--- src/rtl/keypad_scanner.sv ---
// 4x4 matrix keypad scanner: column sequencer, row synchroniser, ghost rejection
// and a debounce FSM that presents a stable key code for the MMIO read port.
module keypad_scanner #(
    parameter int SCAN_DIV = 50000,
    parameter int DEBOUNCE = 4
) (
    input  logic       clkb,
    input  logic       rst,
    input  logic [3:0] rows,
    output logic [3:0] cols,
    output logic [4:0] kb_idx,
    output logic       key_pulse
);
    localparam int DIV_W = (SCAN_DIV > 1) ? $clog2(SCAN_DIV) : 1;

    typedef enum logic [1:0] {IDLE, PRESS, HELD, RELEASE} state_t;

    // Key code for flat index r*4+c
    function automatic logic [3:0] key_code(input int idx);
        logic [3:0] code;
        case (idx)
            0: code = 4'd1;   1: code = 4'd2;   2: code = 4'd3;   3: code = 4'd10;
            4: code = 4'd4;   5: code = 4'd5;   6: code = 4'd6;   7: code = 4'd11;
            8: code = 4'd7;   9: code = 4'd8;  10: code = 4'd9;  11: code = 4'd12;
            12: code = 4'd14; 13: code = 4'd0; 14: code = 4'd15; default: code = 4'd13;
        endcase
        return code;
    endfunction

    logic [3:0]       rows_meta_reg;
    logic [3:0]       rows_sync_reg;
    logic [DIV_W-1:0] div_reg;
    logic [1:0]       col_reg;
    logic [3:0]       cols_reg;
    logic             eval_reg;
    logic [3:0]       hit_reg [4];
    logic             sample;

    logic [15:0]      hit_flat;
    logic [3:0]       code_tbl [16];
    logic [4:0]       hit_count;
    logic [3:0]       scan_code;
    logic             scan_single;

    state_t           state_reg, state_next;
    logic [3:0]       cnt_reg, cnt_next;
    logic [3:0]       cand_reg, cand_next;
    logic [4:0]       kb_idx_reg, kb_idx_next;
    logic             key_pulse_reg, key_pulse_next;

    // Raw rows are only ever seen by the first synchroniser flop.
    always_ff @(posedge clkb) begin
        if (rst) begin
            rows_meta_reg <= 4'hf;
            rows_sync_reg <= 4'hf;
        end else begin
            rows_meta_reg <= rows;
            rows_sync_reg <= rows_meta_reg;
        end
    end

    assign sample = (div_reg == DIV_W'(SCAN_DIV - 1));

    always_ff @(posedge clkb) begin
        if (rst) begin
            div_reg  <= '0;
            col_reg  <= 2'd0;
            cols_reg <= 4'b1110;
            eval_reg <= 1'b0;
        end else begin
            eval_reg <= sample && (col_reg == 2'd3);
            if (sample) begin
                div_reg  <= '0;
                col_reg  <= col_reg + 2'd1;
                cols_reg <= ~(4'b0001 << (col_reg + 2'd1));
            end else begin
                div_reg <= div_reg + DIV_W'(1);
            end
        end
    end

    always_ff @(posedge clkb) begin
        if (rst) begin
            for (int c = 0; c < 4; c++) hit_reg[c] <= 4'h0;
        end else if (sample) begin
            hit_reg[col_reg] <= ~rows_sync_reg;
        end
    end

    genvar gi;
    generate
        for (gi = 0; gi < 16; gi++) begin : g_flat
            assign hit_flat[gi] = hit_reg[gi % 4][gi / 4];
            assign code_tbl[gi] = key_code(gi);
        end
    endgenerate

    always_comb begin
        hit_count = 5'd0;
        scan_code = 4'd0;
        for (int i = 0; i < 16; i++) begin
            if (hit_flat[i]) begin
                hit_count = hit_count + 5'd1;
                scan_code = code_tbl[i];
            end
        end
    end

    // Ghosted (multi-key) scans fall through as "no key".
    assign scan_single = (hit_count == 5'd1);

    always_ff @(posedge clkb) begin
        if (rst) begin
            state_reg     <= IDLE;
            cnt_reg       <= 4'd0;
            cand_reg      <= 4'd0;
            kb_idx_reg    <= 5'd0;
            key_pulse_reg <= 1'b0;
        end else begin
            state_reg     <= state_next;
            cnt_reg       <= cnt_next;
            cand_reg      <= cand_next;
            kb_idx_reg    <= kb_idx_next;
            key_pulse_reg <= key_pulse_next;
        end
    end

    always_comb begin
        state_next     = state_reg;
        cnt_next       = cnt_reg;
        cand_next      = cand_reg;
        kb_idx_next    = kb_idx_reg;
        key_pulse_next = 1'b0;
        if (eval_reg) begin
            case (state_reg)
                IDLE: begin
                    if (scan_single) begin
                        cand_next = scan_code;
                        cnt_next  = 4'd1;
                        if (DEBOUNCE == 1) begin
                            state_next     = HELD;
                            kb_idx_next    = {1'b1, scan_code};
                            key_pulse_next = 1'b1;
                        end else begin
                            state_next = PRESS;
                        end
                    end
                end
                PRESS: begin
                    if (scan_single && scan_code == cand_reg) begin
                        cnt_next = cnt_reg + 4'd1;
                        if (cnt_reg + 4'd1 == 4'(DEBOUNCE)) begin
                            state_next     = HELD;
                            kb_idx_next    = {1'b1, cand_reg};
                            key_pulse_next = 1'b1;
                        end
                    end else if (scan_single) begin
                        cand_next = scan_code;
                        cnt_next  = 4'd1;
                    end else begin
                        state_next = IDLE;
                        cnt_next   = 4'd0;
                    end
                end
                HELD: begin
                    if (scan_single && scan_code == cand_reg) begin
                        cnt_next = 4'd0;
                    end else if (DEBOUNCE == 1) begin
                        state_next  = IDLE;
                        cnt_next    = 4'd0;
                        kb_idx_next = {1'b0, kb_idx_reg[3:0]};
                    end else begin
                        state_next = RELEASE;
                        cnt_next   = 4'd1;
                    end
                end
                default: begin
                    // A returning held key re-enters HELD silently, with no new strobe.
                    if (scan_single && scan_code == cand_reg) begin
                        state_next = HELD;
                        cnt_next   = 4'd0;
                    end else begin
                        cnt_next = cnt_reg + 4'd1;
                        if (cnt_reg + 4'd1 == 4'(DEBOUNCE)) begin
                            state_next  = IDLE;
                            cnt_next    = 4'd0;
                            kb_idx_next = {1'b0, kb_idx_reg[3:0]};
                        end
                    end
                end
            endcase
        end
    end

    assign cols      = cols_reg;
    assign kb_idx    = kb_idx_reg;
    assign key_pulse = key_pulse_reg;
endmodule

--- config.mk ---
export PLATFORM = asap7
export DESIGN_NAME = keypad_scanner
export DESIGN_NICKNAME = d
export VERILOG_FILES = /design/src/rtl/keypad_scanner.sv
export SDC_FILE = /design/constraint.sdc
export NUM_CORES = 1
export LEC_CHECK = 0
export BUFFER_PORTS_ARGS = -buffer_cell BUFx2_ASAP7_75t_R
export CORE_UTILIZATION = 56
export CORNER = TC
export CTS_CLUSTER_SIZE = 16
export DETAILED_ROUTE_END_ITERATION = 10
export HOLD_SLACK_MARGIN = 2.0
export MAX_ROUTING_LAYER = M5
export PLACE_DENSITY = 0.78
export SYNTH_ARGS = -nofsm -noshare
export SYNTH_HDL_FRONTEND = slang
export SYNTH_SLANG_ARGS = --single-unit
--- constraint.sdc ---
# times in ps, capacitances in fF
create_clock -name clkb -period 530 [get_ports clkb]
set_clock_uncertainty 5 [all_clocks]
set_input_delay 53 -clock clkb [delete_from_list [all_inputs] [get_ports clkb]]
set_output_delay 53 -clock clkb [all_outputs]
set_load 2 [all_outputs]
Yosys cells after proc, flatten, opt, wreduce, memory -nomap -nowiden
Memories as Yosys holds them, arrays and structs flattened.
Cells that the tools add are included.
- muxes and demuxes: 64
- bitwise operators: 6
- shifts and indexed selects: 1
- equality and inequality tests: 14
- add/sub/neg operators: 18
- reductions and logical operators: 14
- operators with widths (operator ; count):
    two-way mux 5 bit ; 19
    two-way mux 4 bit ; 22
    adder 5 x 1 -> 5 bit (second input constant) ; 15
    adder 16 x 1 -> 16 bit (second input constant) ; 1
    equality test 16 bit (second input constant) ; 1
    two-way mux 2 bit ; 8
    case mux 4 bit (3 select lines) ; 1
    two-way mux 1 bit ; 11
    case mux 5 bit (2 select lines) ; 1
    AND reduction 5 bit ; 2
    inequality test 2 bit (second input constant) ; 4
    NOT 4 bit ; 2
    case mux 4 bit (2 select lines) ; 1
    OR reduction 4 bit ; 2
    inequality test 3 bit (second input constant) ; 2
    case mux 2 bit (3 select lines) ; 1
    AND reduction 6 bit ; 1
    equality test 5 x 1 -> 1 bit (second input constant) ; 1
    nonzero test 5 bit ; 1
    adder 4 x 1 -> 4 bit (second input constant) ; 1
    equality test 2 bit (second input constant) ; 2
    equality test 4 x 3 -> 1 bit (second input constant) ; 1
    equality test 4 bit ; 1
    NOT 1 bit ; 4
    10 further kinds ; 12
- logic and storage cells: 130
- bits in writable memories: 16
- output and inout bits: 10
- input port bits: 6
- bits in registers: 47
- memories: 1
- memory list (memory ; depth ; width ; read ports ; clocked after Yosys merged registers in ; wr ports ; line ; source):
    hit_reg ; 4 ; 4 ; 4 ; 0 ; 4 ; 36 ; logic [3:0] hit_reg [4];

Depth between registers and ports, before layout
Gate-level depths: netlist of the first run.
An unclocked memory read counts as a cell.
- depth in word-level cells: 36
- gate-level depth with buffers: 15
- mapped depth without buffers: 13

Least setup slack after synthesis of the first run
No wires, ideal clock.
- kind: flip-flop to flip-flop
- start point: mem hit_reg[2][0]
- end point: reg state_reg[1]
- period minus slack after synthesis: 516.8 ps
- stages on the path, launching flop included: 15
- path buffers: 1
- setup slack: 13.2 ps
- data arrival time: 494.3 ps
- setup time: 17.5 ps
- path through: DFFHQNx1 XNOR2x1 XNOR2x1 XNOR2x2 XOR2x1 MAJx3 NAND2x1 OA22x2 AND3x1 AND4x1 BUFx6f NOR2x1 AOI221x1 AND5x1 OA21x2
- RTL lines (what ; line ; source):
    from (decl) ; 36 ;
    to (signal assigned) ; 120 ; state_reg <= state_next;
    to (decl) ; 45 ; state_t state_reg, state_next;

==> results of run 1 <==
[power by group]
group          leakage (nW)  switching (W)  internal, W   total [W]
sequential             13.9     0.00000118     0.000141    0.000142
clock                  2.35      0.0000508    0.0000617    0.000112
combinational          43.8     0.00000377   0.00000275  0.00000657
[logic make-up after synthesis]
group                      share of synthesized area, %
AOI/OAI and AO/OA                                  18.9
xor gates and xnor gates                           9.81
adders and majority gates                          1.73
buffers and inverters                              9.46
DFF                                                34.0
and+or+nand+nor                                    26.2
[what timing repair did]
| item | in CTS | in global routing |
|---|---|---|
| hold buffers | 1 | 3 |
| gates resized for setup | 0 | 2 |
| endpoints found under the setup margin | 0 | 5 |
| endpoints found under the hold margin | 1 | 3 |
[cell type report]
| class | count | area, um2 |
|---|---|---|
| Multi-Input combinational cell | 278 | 30.6 |
| Fill cell | 503 | 36.9 |
| Clock buffer | 16 | 1.88 |
| Timing Repair Buffer | 33 | 2.61 |
| Inverter | 58 | 2.54 |
| Sequential cell | 63 | 18.4 |
| Tap cell | 72 | 2.10 |
[layer usage]
metal / vias to the layer above / part of all wire, % / track usage (%)
M7: - / 0 / -
M6: 0 / 0 / -
M5: 0 / 1.3 / 1.57
M4: 14 / 7.2 / 2.50
M3: 161 / 52 / 16.6
M2: 1938 / 40 / 17.0
M1: 1456 / - / -
[metrics by stage]
stage / cell area, um2 / utilization (%)
after detailed placement: 55.9 / 58.9
after floorplan: 54.1 / -
final: 58.1 / 61.2
after CTS: 57.9 / 60.9
after global placement: 55.9 / 58.9
after global routing: 58.1 / 61.2
[layout by cell type, fill, tap and decap left out, types with 2 or more instances in the layout]
cell type	netlist	final
XNOR2x1	11	11
BUFx10	0	2
AND4x1	6	6
DFFHQNx2	0	2
MAJx2	6	6
NOR3x1	2	2
AND2x2	11	11
OA211x2	16	16
DFFHQNx1	63	61
AOI21x1	7	7
XNOR2x2	17	17
OAI22x1	4	4
NAND3x1	2	2
BUFx3	1	14
AND5x1	5	5
NAND2x1	27	27
OAI21x1	8	8
NOR2x1	13	13
AO221x1	2	2
OR2x2	13	13
OR3x1	29	29
XOR2x2	3	3
AO31x2	2	2
AND4x2	4	4
BUFx2	7	30
AND3x1	30	30
INVx1	58	58
AO33x2	2	2
AO21x1	30	30
OA21x2	11	11
BUFx4f	7	2
OR4x1	5	5
[final timing paths]
check	endpoint	from	slack [ps]
min reg2reg	rows_sync_reg[0]	rows_meta_reg[0]	34
max	state_reg[1]	hit_reg[0][1]	11
min	rows_meta_reg[3]	rows[3]	21
max reg2reg	state_reg[1]	hit_reg[0][1]	11
[worst max-delay path: stages (launching register included)]
cell	delay, ps
DFFHQNx2	82
XNOR2x1	37
XNOR2x1	32
XNOR2x1	32
MAJx2	37
XNOR2x1	32
XNOR2x1	36
XNOR2x1	26
AO221x1	31
AND2x2	25
AND4x2	39
AOI221x1	24
BUFx3	29
AOI21x1	12
OA21x2	25
==> reports/metrics.cfg, run 1 <==
[grt]
grt_pass1_wl_mm=1.43
grt_max_degree=30
grt_pass1_vias=3361
grt_usage_pct=10.1
overflow=0

[setup_path]
reg2regPathDepth=14
cp_data_required_time_ps=575
worstSetupPathType=flip-flop to flip-flop
crit_path_end_kind=flip-flop
crit_fanout=7
arrival_ps=564
critPathLaunchType=flip-flop

[clocking]
h-tree-depth=3
cts_setup_buffers=0
cts_sinks=63
cts_tree=done
clk_root_buffer_cell=BUFx2
clockBufferDepth=2
clk_pin_slew_ps=33
worstSkewPairLatency_ps=63
cts_buffers=9

[synthesis]
ys.flop_type=DFFHQNx1
netlist_instances=422
synthesis.area_um2=54.1
post_synth.cell_area_avg_um2=0.128
synthArstFlopShare_pct=0
yosysUniqueCellTypes=43
synth_area_leaders=DFFHQNx1, XNOR2x2, AND3x1
ys_ff_latch=63
synth_area_leader_cell=DFFHQNx1
syn_nets=428
yosysMostFrequentCell=DFFHQNx1
synth-seq-area-share_pct=34.0
synth_top_area_share_pct=34.0
yosys_warnings=1
synth.top_cells.by_count=DFFHQNx1, INVx1, AND3x1, AO21x1, OR3x1

[die]
die_h_um=11.8
die_area_um2=140
ios=16
chipWidth_um=11.8
core_area_um2=95.0
rows=36
initial_core_util_pct=56.9

[final_layout]
area_delta_synth_final_pct=7.47
n_antenna_cell=0
final_cells=520
layout.nets=449
layout-drive-gt1-share_pct=32.1

[sta]
fin_tns_setup_ps=0
finalMaxSlewViolations=0
hold_viol_final=0
finalCritPeriodShare_pct=97.8
rsz0062_at_grt=false
tightest_slew_ps=118
period_needed_ps=519
max_freq_mhz=1930
timing.final.ws_setup_ps=11.5
hold_ws_ps=21.0
setup_viol=0
maxSlewHeadroom_pct=63.2

[detailed_routing]
drt_iter0_drc=60
via_count=3569
ant_nets=0
drt-m2-wl_um=336
routed_wl_um=844
routedWlPerCell_um=1.62
drt_pass1_iterations=4
dr_wl_m3_um=435
m4WireLength_um=61
drc=0
vias_per_cell=6.86

[worst_hold_path]
holdPathStages=3
hold_path.class=input port to flip-flop

[power_and_ir_drop]
irDropWorstVdd_uv=1730
p_per_area_nw_per_um2=4490
total_power_w=0.000261
total_leakage_power_nw=60.1

[place]
dp_slack_ps=12.8
gp_congestion=0.585
dp.cells=500
port_buffers=15
dp_hpwl_um=631

[status]
outcome=finished clean

[flow_run]
maxCapViolCount=0

Note: power is estimated with default switching activity, not from simulation.
==> inputs of run 2 (changes only) <==
--- a/config.mk
+++ b/config.mk
@@ -7,2 +7,3 @@
 export LEC_CHECK = 0
+export ABC_AREA = 1
 export BUFFER_PORTS_ARGS = -buffer_cell BUFx2_ASAP7_75t_R
--- a/constraint.sdc
+++ b/constraint.sdc
@@ -5,2 +5,2 @@
 set_output_delay 53 -clock clkb [all_outputs]
-set_load 2 [all_outputs]
+set_load 1 [all_outputs]
==> reports/metrics.cfg, run 2 <==
[grt]
overflow=0  ; unchanged
grt_pass1_wl_mm=1.60  ; +11%
grt_pass1_vias=3720  ; +11%
grt_max_degree=19  ; -37%
grt_usage_pct=10.5  ; +0.36 points

[die]
initial_core_util_pct=58.1  ; +1.1 points
core_area_um2=96.6  ; +1.7%
rows=36  ; unchanged
chipWidth_um=12.0  ; +1.5%
ios=16  ; unchanged
die_h_um=12.0  ; +1.5%
die_area_um2=144  ; +3.0%

[synthesis]
synth.top_cells.by_count=INVx1, DFFHQNx1, AO21x1
synth_top_area_share_pct=32.8  ; -1.2 points
ys.flop_type=DFFHQNx1
synth_area_leader_cell=DFFHQNx1
post_synth.cell_area_avg_um2=0.123  ; -4.0%
yosys_warnings=1  ; unchanged
synth-seq-area-share_pct=32.8  ; -1.2 points
yosysUniqueCellTypes=38  ; -12%
synth_area_leaders=DFFHQNx1, AOI21x1, AO21x1
yosysMostFrequentCell=INVx1
syn_nets=462  ; +7.9%
synthArstFlopShare_pct=0  ; unchanged
netlist_instances=456  ; +8.1%
ys_ff_latch=63  ; unchanged
synthesis.area_um2=56.1  ; +3.7%

[place]
port_buffers=15  ; unchanged
place_area_um2=60.5  ; +8.2%
dp_hpwl_um=699  ; +11%
gp_congestion=0.609  ; +4.1%

[clocking]
clk_root_buffer_cell=BUFx2
cts_sinks=63  ; unchanged
worstSkewPairLatency_ps=63  ; about the same
h-tree-depth=3  ; unchanged
clockBufferDepth=2  ; unchanged
cts_buffers=9  ; unchanged
cts_tree=done
clk_pin_slew_ps=34  ; +2 ps

[detailed_routing]
ant_nets=0  ; unchanged
routedWlPerCell_um=1.51  ; -7.0%
via_count=3883  ; +8.8%
drt_pass1_iterations=4  ; unchanged
routed_wl_um=900  ; +6.6%
vias_per_cell=6.52  ; -5.1%
drc=0  ; unchanged
drt_iter0_drc=86  ; +43%

[status]
failed_checks=negative setup slack
outcome=finished with violations

[setup_path]
cp_data_required_time_ps=573  ; -2 ps
reg2reg_from=hit_reg[1][0]
cpPeakStageDelay_ps=75  ; -7 ps
arrival_ps=663  ; +99 ps
cp_slowest_cell=DFFHQNx1
cp_common_cell=OAI21x1
crit_chain=XOR2x1, NAND2x1, AOI21x1, OAI21x1, BUFx3, NAND2x2, NOR2x1, OAI21x1, AOI21x1, OAI21x1, NAND3x1, OAI21x1, XOR2x2, XNOR2x1, NOR2x2, OAI21x1, NOR3x1, NAND2x2, NOR2x1, AND2x4, INVx4, OAI21x1, AOI21x1
critical_path.startpoint=hit_reg[1][0]
critPathLaunchType=flip-flop
crit_path_end_kind=flip-flop
crit_fanout=5  ; -2
worstSetupPathType=flip-flop to flip-flop
reg2regPathDepth=23  ; +9

[sta]
maxSlewHeadroom_pct=76.2  ; +13 points
period_needed_ps=619  ; +101 ps
hold_viol_final=0  ; unchanged
max_freq_mhz=1610  ; -16%
rsz0062_at_grt=true
finalMaxSlewViolations=0  ; unchanged
tightest_slew_ps=76.2  ; -41.6 ps
setup_viol=16  ; +16
finalCritPeriodShare_pct=117  ; +19 points
fin_tns_setup_ps=-1328  ; -1328 ps
timing.final.ws_setup_ps=-89.5  ; -101 ps

[power_and_ir_drop]
total_leakage_power_nw=68.6  ; +14%
total_power_w=0.000249  ; -4.6%
irDropWorstVdd_uv=1400  ; -19%
p_per_area_nw_per_um2=3880  ; -14%

[final_layout]
final_common_cell=INVx1
fin_area_um2=64.2  ; +10%
final_cell_mix=INVx1, DFFHQNx1, BUFx3
layout-drive-gt1-share_pct=29.6  ; -2.6 points
layout.nets=525  ; +17%
n_antenna_cell=0  ; unchanged
area_delta_synth_final_pct=14.4
fillers=508  ; +0.99%

[flow_run]
maxCapViolCount=0  ; unchanged

[worst_hold_path]
hold_path.class=input port to flip-flop
holdPathStages=3  ; unchanged
hp-start=rows[0]

-- run 2: cell types whose count changed after synthesis, moves of 11 or more --
cell and change:
INVx1 +11, OAI21x1 +19, XNOR2x2 -14, OR3x1 -24, NOR2x1 +14, AND2x2 +11, NAND3x1 +12, AOI21x1 +31
AO21x1 +11, OA211x2 -16
-- run 2: logic make-up (layout without fill, tap and decap cells) --
logic type,count (synthesis),after routing,share of synthesized area (%)
compound gates,131,131,24.9
xor+xnor,13,13,3.77
buf+inv,85,153,8.06
flops,63,63,32.8
simple gates,164,164,30.5
-- run 2: per-stage QoR --
| step | std cells | util, % | hold WS (ps) | worst slack (ps) |
|---|---|---|---|---|
| after global routing | 596 | 66.4 | 11.9 | -119 |
| after floorplan | 456 | - | 40.7 | -60.8 |
| after global placement | 559 | 62.7 | 41.1 | -75.5 |
| after detailed placement | 559 | 62.7 | 41.6 | -86.7 |
| final | 596 | 66.4 | 19.7 | -89.5 |
| after CTS | 592 | 66.1 | 16.8 | -86.0 |
-- run 2: path summary, 6_finish.rpt --
check / slack (ps) / end
max: -89 / cand_reg[0]
min: 20 / rows_meta_reg[0]
max reg2reg: -89 / cand_reg[0]
min reg2reg: 35 / rows_sync_reg[0]
-- run 2: where the power goes --
group          internal [W]  switching, W
clock             0.0000471     0.0000526
sequential         0.000141   0.000000983
combinational    0.00000336    0.00000440
total              0.000191     0.0000579
-- run 2: repair_timing --
item,in CTS,in global routing
setup buffers,14,4
hold buffers,4,0
setup endpoints to repair,16,16
resized for setup,2,1
pin swaps,32,5
hold endpoints to repair,4,0
-- run 2: worst max-delay path, delay by kind of cell (launching register included) --
family	cells	cell delay (ps)
AOI/OAI and AO/OA	9	166
xor gates and xnor gates	3	113
and+or+nand+nor	9	201
DFF	1	75
buffers and inverters	2	40
-- run 2: final cells by class --
| cell class | count | area, um2 | area share, % |
|---|---|---|---|
| clock inverters | 3 | 0.262 | 0.409 |
| flip-flops and latches | 63 | 18.4 | 28.7 |
| well taps | 72 | 2.10 | 3.27 |
| repair buffers | 63 | 5.35 | 8.34 |
| clock buffers | 13 | 1.40 | 2.18 |
| multi-input cells | 308 | 33.3 | 51.9 |
| inverters | 74 | 3.35 | 5.23 |
-- run 2: metal layers --
| metal | wire length, um | part of all wire, % | up-vias | track usage [%] |
|---|---|---|---|---|
| M1 | - | - | 1644 | - |
| M2 | 368 | 41 | 2049 | 18.8 |
| M3 | 445 | 49 | 167 | 16.1 |
| M4 | 63 | 7.0 | 23 | 1.57 |
| M5 | 22 | 2.4 | 0 | 2.81 |
| M6 | 0 | 0 | 0 | - |
| M7 | 0 | 0 | - | - |
==> inputs of run 3 (changes only) <==
--- a/config.mk
+++ b/config.mk
@@ -9,3 +9,3 @@
 export BUFFER_PORTS_ARGS = -buffer_cell BUFx2_ASAP7_75t_R
-export CORE_UTILIZATION = 56
+export CORE_UTILIZATION = 60
 export CORNER = TC
@@ -15,3 +15,3 @@
 export MAX_ROUTING_LAYER = M5
-export PLACE_DENSITY = 0.78
+export PLACE_DENSITY = 0.8
 export SYNTH_ARGS = -nofsm -noshare
==> constraint.sdc (replaced) <==
# times in ps, capacitances in fF
create_clock -name clkb -period 780 [get_ports clkb]
set_clock_uncertainty 5 [all_clocks]
set_input_delay 234 -clock clkb [delete_from_list [all_inputs] [get_ports clkb]]
set_output_delay 234 -clock clkb [all_outputs]
set_load 1 [all_outputs]
==> reports/metrics.cfg, run 3 (same netlist as run 2, synthesis figures left out) <==
[clocking]
worstSkewPairLatency_ps=64  ; about the same
cts_tree=done
h-tree-depth=3  ; unchanged
clockBufferDepth=2  ; unchanged
clk_pin_slew_ps=38  ; +4 ps
cts_hold_buffers=0  ; -4
cts_setup_buffers=0  ; -14
cts_sinks=63  ; unchanged
cts_buffers=9  ; unchanged
cts_resized=0  ; -2
clk_root_buffer_cell=BUFx2

[detailed_routing]
vias_per_cell=6.72  ; +3.1%
top_layer_used=M5
drt-m2-wl_um=379  ; +3.0%
routedWlPerCell_um=1.58  ; +4.5%
dr_wl_m3_um=423  ; -4.9%
drt_iter0_drc=66  ; -23%
ant_nets=0  ; unchanged
drt_pass1_iterations=3  ; -1
via_count=3674  ; -5.4%
drc=0  ; unchanged
m4WireLength_um=47  ; -25%
routed_wl_um=863  ; -4.1%

[flow_run]
maxCapViolCount=0  ; unchanged

[place]
port_buffers=15  ; unchanged
dp_slack_ps=143  ; +229 ps
dp_hpwl_um=680  ; -2.8%
gp_congestion=0.611  ; +0.38%

[die]
rows=35  ; -2.8%
chipWidth_um=11.7  ; -2.8%
die_area_um2=136  ; -5.6%
die_h_um=11.7  ; -2.8%
core_area_um2=90.8  ; -5.9%
initial_core_util_pct=61.7  ; +3.7 points
ios=16  ; unchanged

[sta]
timing.final.ws_setup_ps=136  ; +225 ps
hold_viol_final=0  ; unchanged
maxSlewHeadroom_pct=72.5  ; -3.7 points
max_freq_mhz=1550  ; -3.8%
rsz0062_at_grt=false
period_needed_ps=644  ; +24.8 ps
finalMaxSlewViolations=0  ; unchanged
fin_tns_setup_ps=0  ; +1328 ps
setup_viol=0  ; -16
finalCritPeriodShare_pct=82.6  ; -34 points
tightest_slew_ps=87.9  ; +11.7 ps

[setup_path]
crit_path_end_kind=flip-flop
cpPeakStageDelay_ps=82  ; +7 ps
crit_chain=XOR2x1, NAND2x1, AOI21x1, OAI21x1, NAND3x1, AOI21x1, NOR2x1, NAND2x1, NAND3x1, NAND3x1, OAI21x1, XOR2x2, AOI21x1, AOI21x1, AOI21x1, NAND3x1, AOI21x1, NAND2x2, NOR2x2, INVx3, OAI21x1, AOI21x1
critPathLaunchType=flip-flop
cp_data_required_time_ps=823  ; +249 ps
cp_common_cell=AOI21x1
worstSetupPathType=flip-flop to flip-flop
arrival_ps=687  ; +24 ps
crit_fanout=7  ; +2
cp_slowest_cell=DFFHQNx1

[final_layout]
n_antenna_cell=0  ; unchanged
final_cell_mix=INVx1, DFFHQNx1, AO21x1
fillers=493  ; -3.0%
layout.nets=478  ; -9.0%
layout-drive-gt1-share_pct=22.0  ; -7.6 points
final_common_cell=INVx1
area_delta_synth_final_pct=7.64

[grt]
grt_usage_pct=10.7  ; +0.17 points
overflow=0  ; unchanged
grt_pass1_vias=3478  ; -6.5%
grt_pass1_wl_mm=1.50  ; -5.9%
grt_max_degree=20  ; +1

[status]
outcome=finished clean

[power_and_ir_drop]
total_power_w=0.000189  ; -24%
irDropWorstVdd_uv=1210  ; -13%
total_leakage_power_nw=60.0  ; -13%
p_per_area_nw_per_um2=3140  ; -19%

[worst_hold_path]
hold_path.class=flip-flop to flip-flop

## run 3: cell count changes in the layout (fill, tap and decap cells not counted), moves of 2 or more
cell / change
BUFx3: -41
BUFx10: +2
BUFx2: -5
BUFx4f: -2
BUFx6f: -2
## run 3: power breakdown
| part | switching (W) | leakage (nW) | total (W) | internal, W |
|---|---|---|---|---|
| registers | 0.000000675 | 13.8 | 0.0000961 | 0.0000954 |
| clock network | 0.0000385 | 3.02 | 0.0000883 | 0.0000498 |
| logic | 0.00000290 | 43.1 | 0.00000497 | 0.00000203 |
## run 3: final timing paths
check,endpoint,from,slack (ps),cells after the start
hold / removal,rows_sync_reg[3],rows_meta_reg[3],35,1
setup reg to reg,state_reg[0],hit_reg[1][0],136,22
hold reg to reg,rows_sync_reg[3],rows_meta_reg[3],35,1
setup / recovery,state_reg[0],hit_reg[1][0],136,22
## run 3: cell type report
| type | count | area, um2 | share of cell area [%] |
|---|---|---|---|
| Clock buffer | 13 | 1.94 | 3.21 |
| Inverter | 74 | 3.35 | 5.55 |
| Sequential cell | 63 | 18.4 | 30.4 |
| Multi-Input combinational cell | 308 | 33.2 | 55.0 |
| Tap cell | 70 | 2.04 | 3.38 |
| Clock inverter | 3 | 0.292 | 0.483 |
| Timing Repair Buffer | 16 | 1.18 | 1.96 |
## run 3: routing by layer
| metal | global-route usage [%] | up-vias |
|---|---|---|
| M1 | - | 1550 |
| M2 | 20.0 | 1969 |
| M3 | 16.1 | 139 |
| M4 | 1.89 | 16 |
| M5 | 1.81 | 0 |
| M6 | - | 0 |
| M7 | - | - |
## run 3: per-stage QoR
stage / utilization, % / hold slack, ps / area [um2] / cells
3_3_place_gp: 64.0 / 41.2 / 58.1 / 531
4_1_cts: 66.5 / 35.8 / 60.4 / 547
2_1_floorplan: - / 40.7 / 56.1 / 456
5_1_grt: 66.5 / 37.2 / 60.4 / 547
6_report: 66.5 / 35.1 / 60.4 / 547
3_5_place_dp: 64.0 / 41.6 / 58.1 / 531
## run 3: critical path, delay by kind of cell, from the launching register on
kind / cells / cell delay [ps]
AO/OA/AOI/OAI: 10 / 227
XOR/XNOR: 2 / 89
buffers and inverters: 1 / 12
flip-flops: 1 / 82
AND/OR/NAND/NOR: 9 / 209
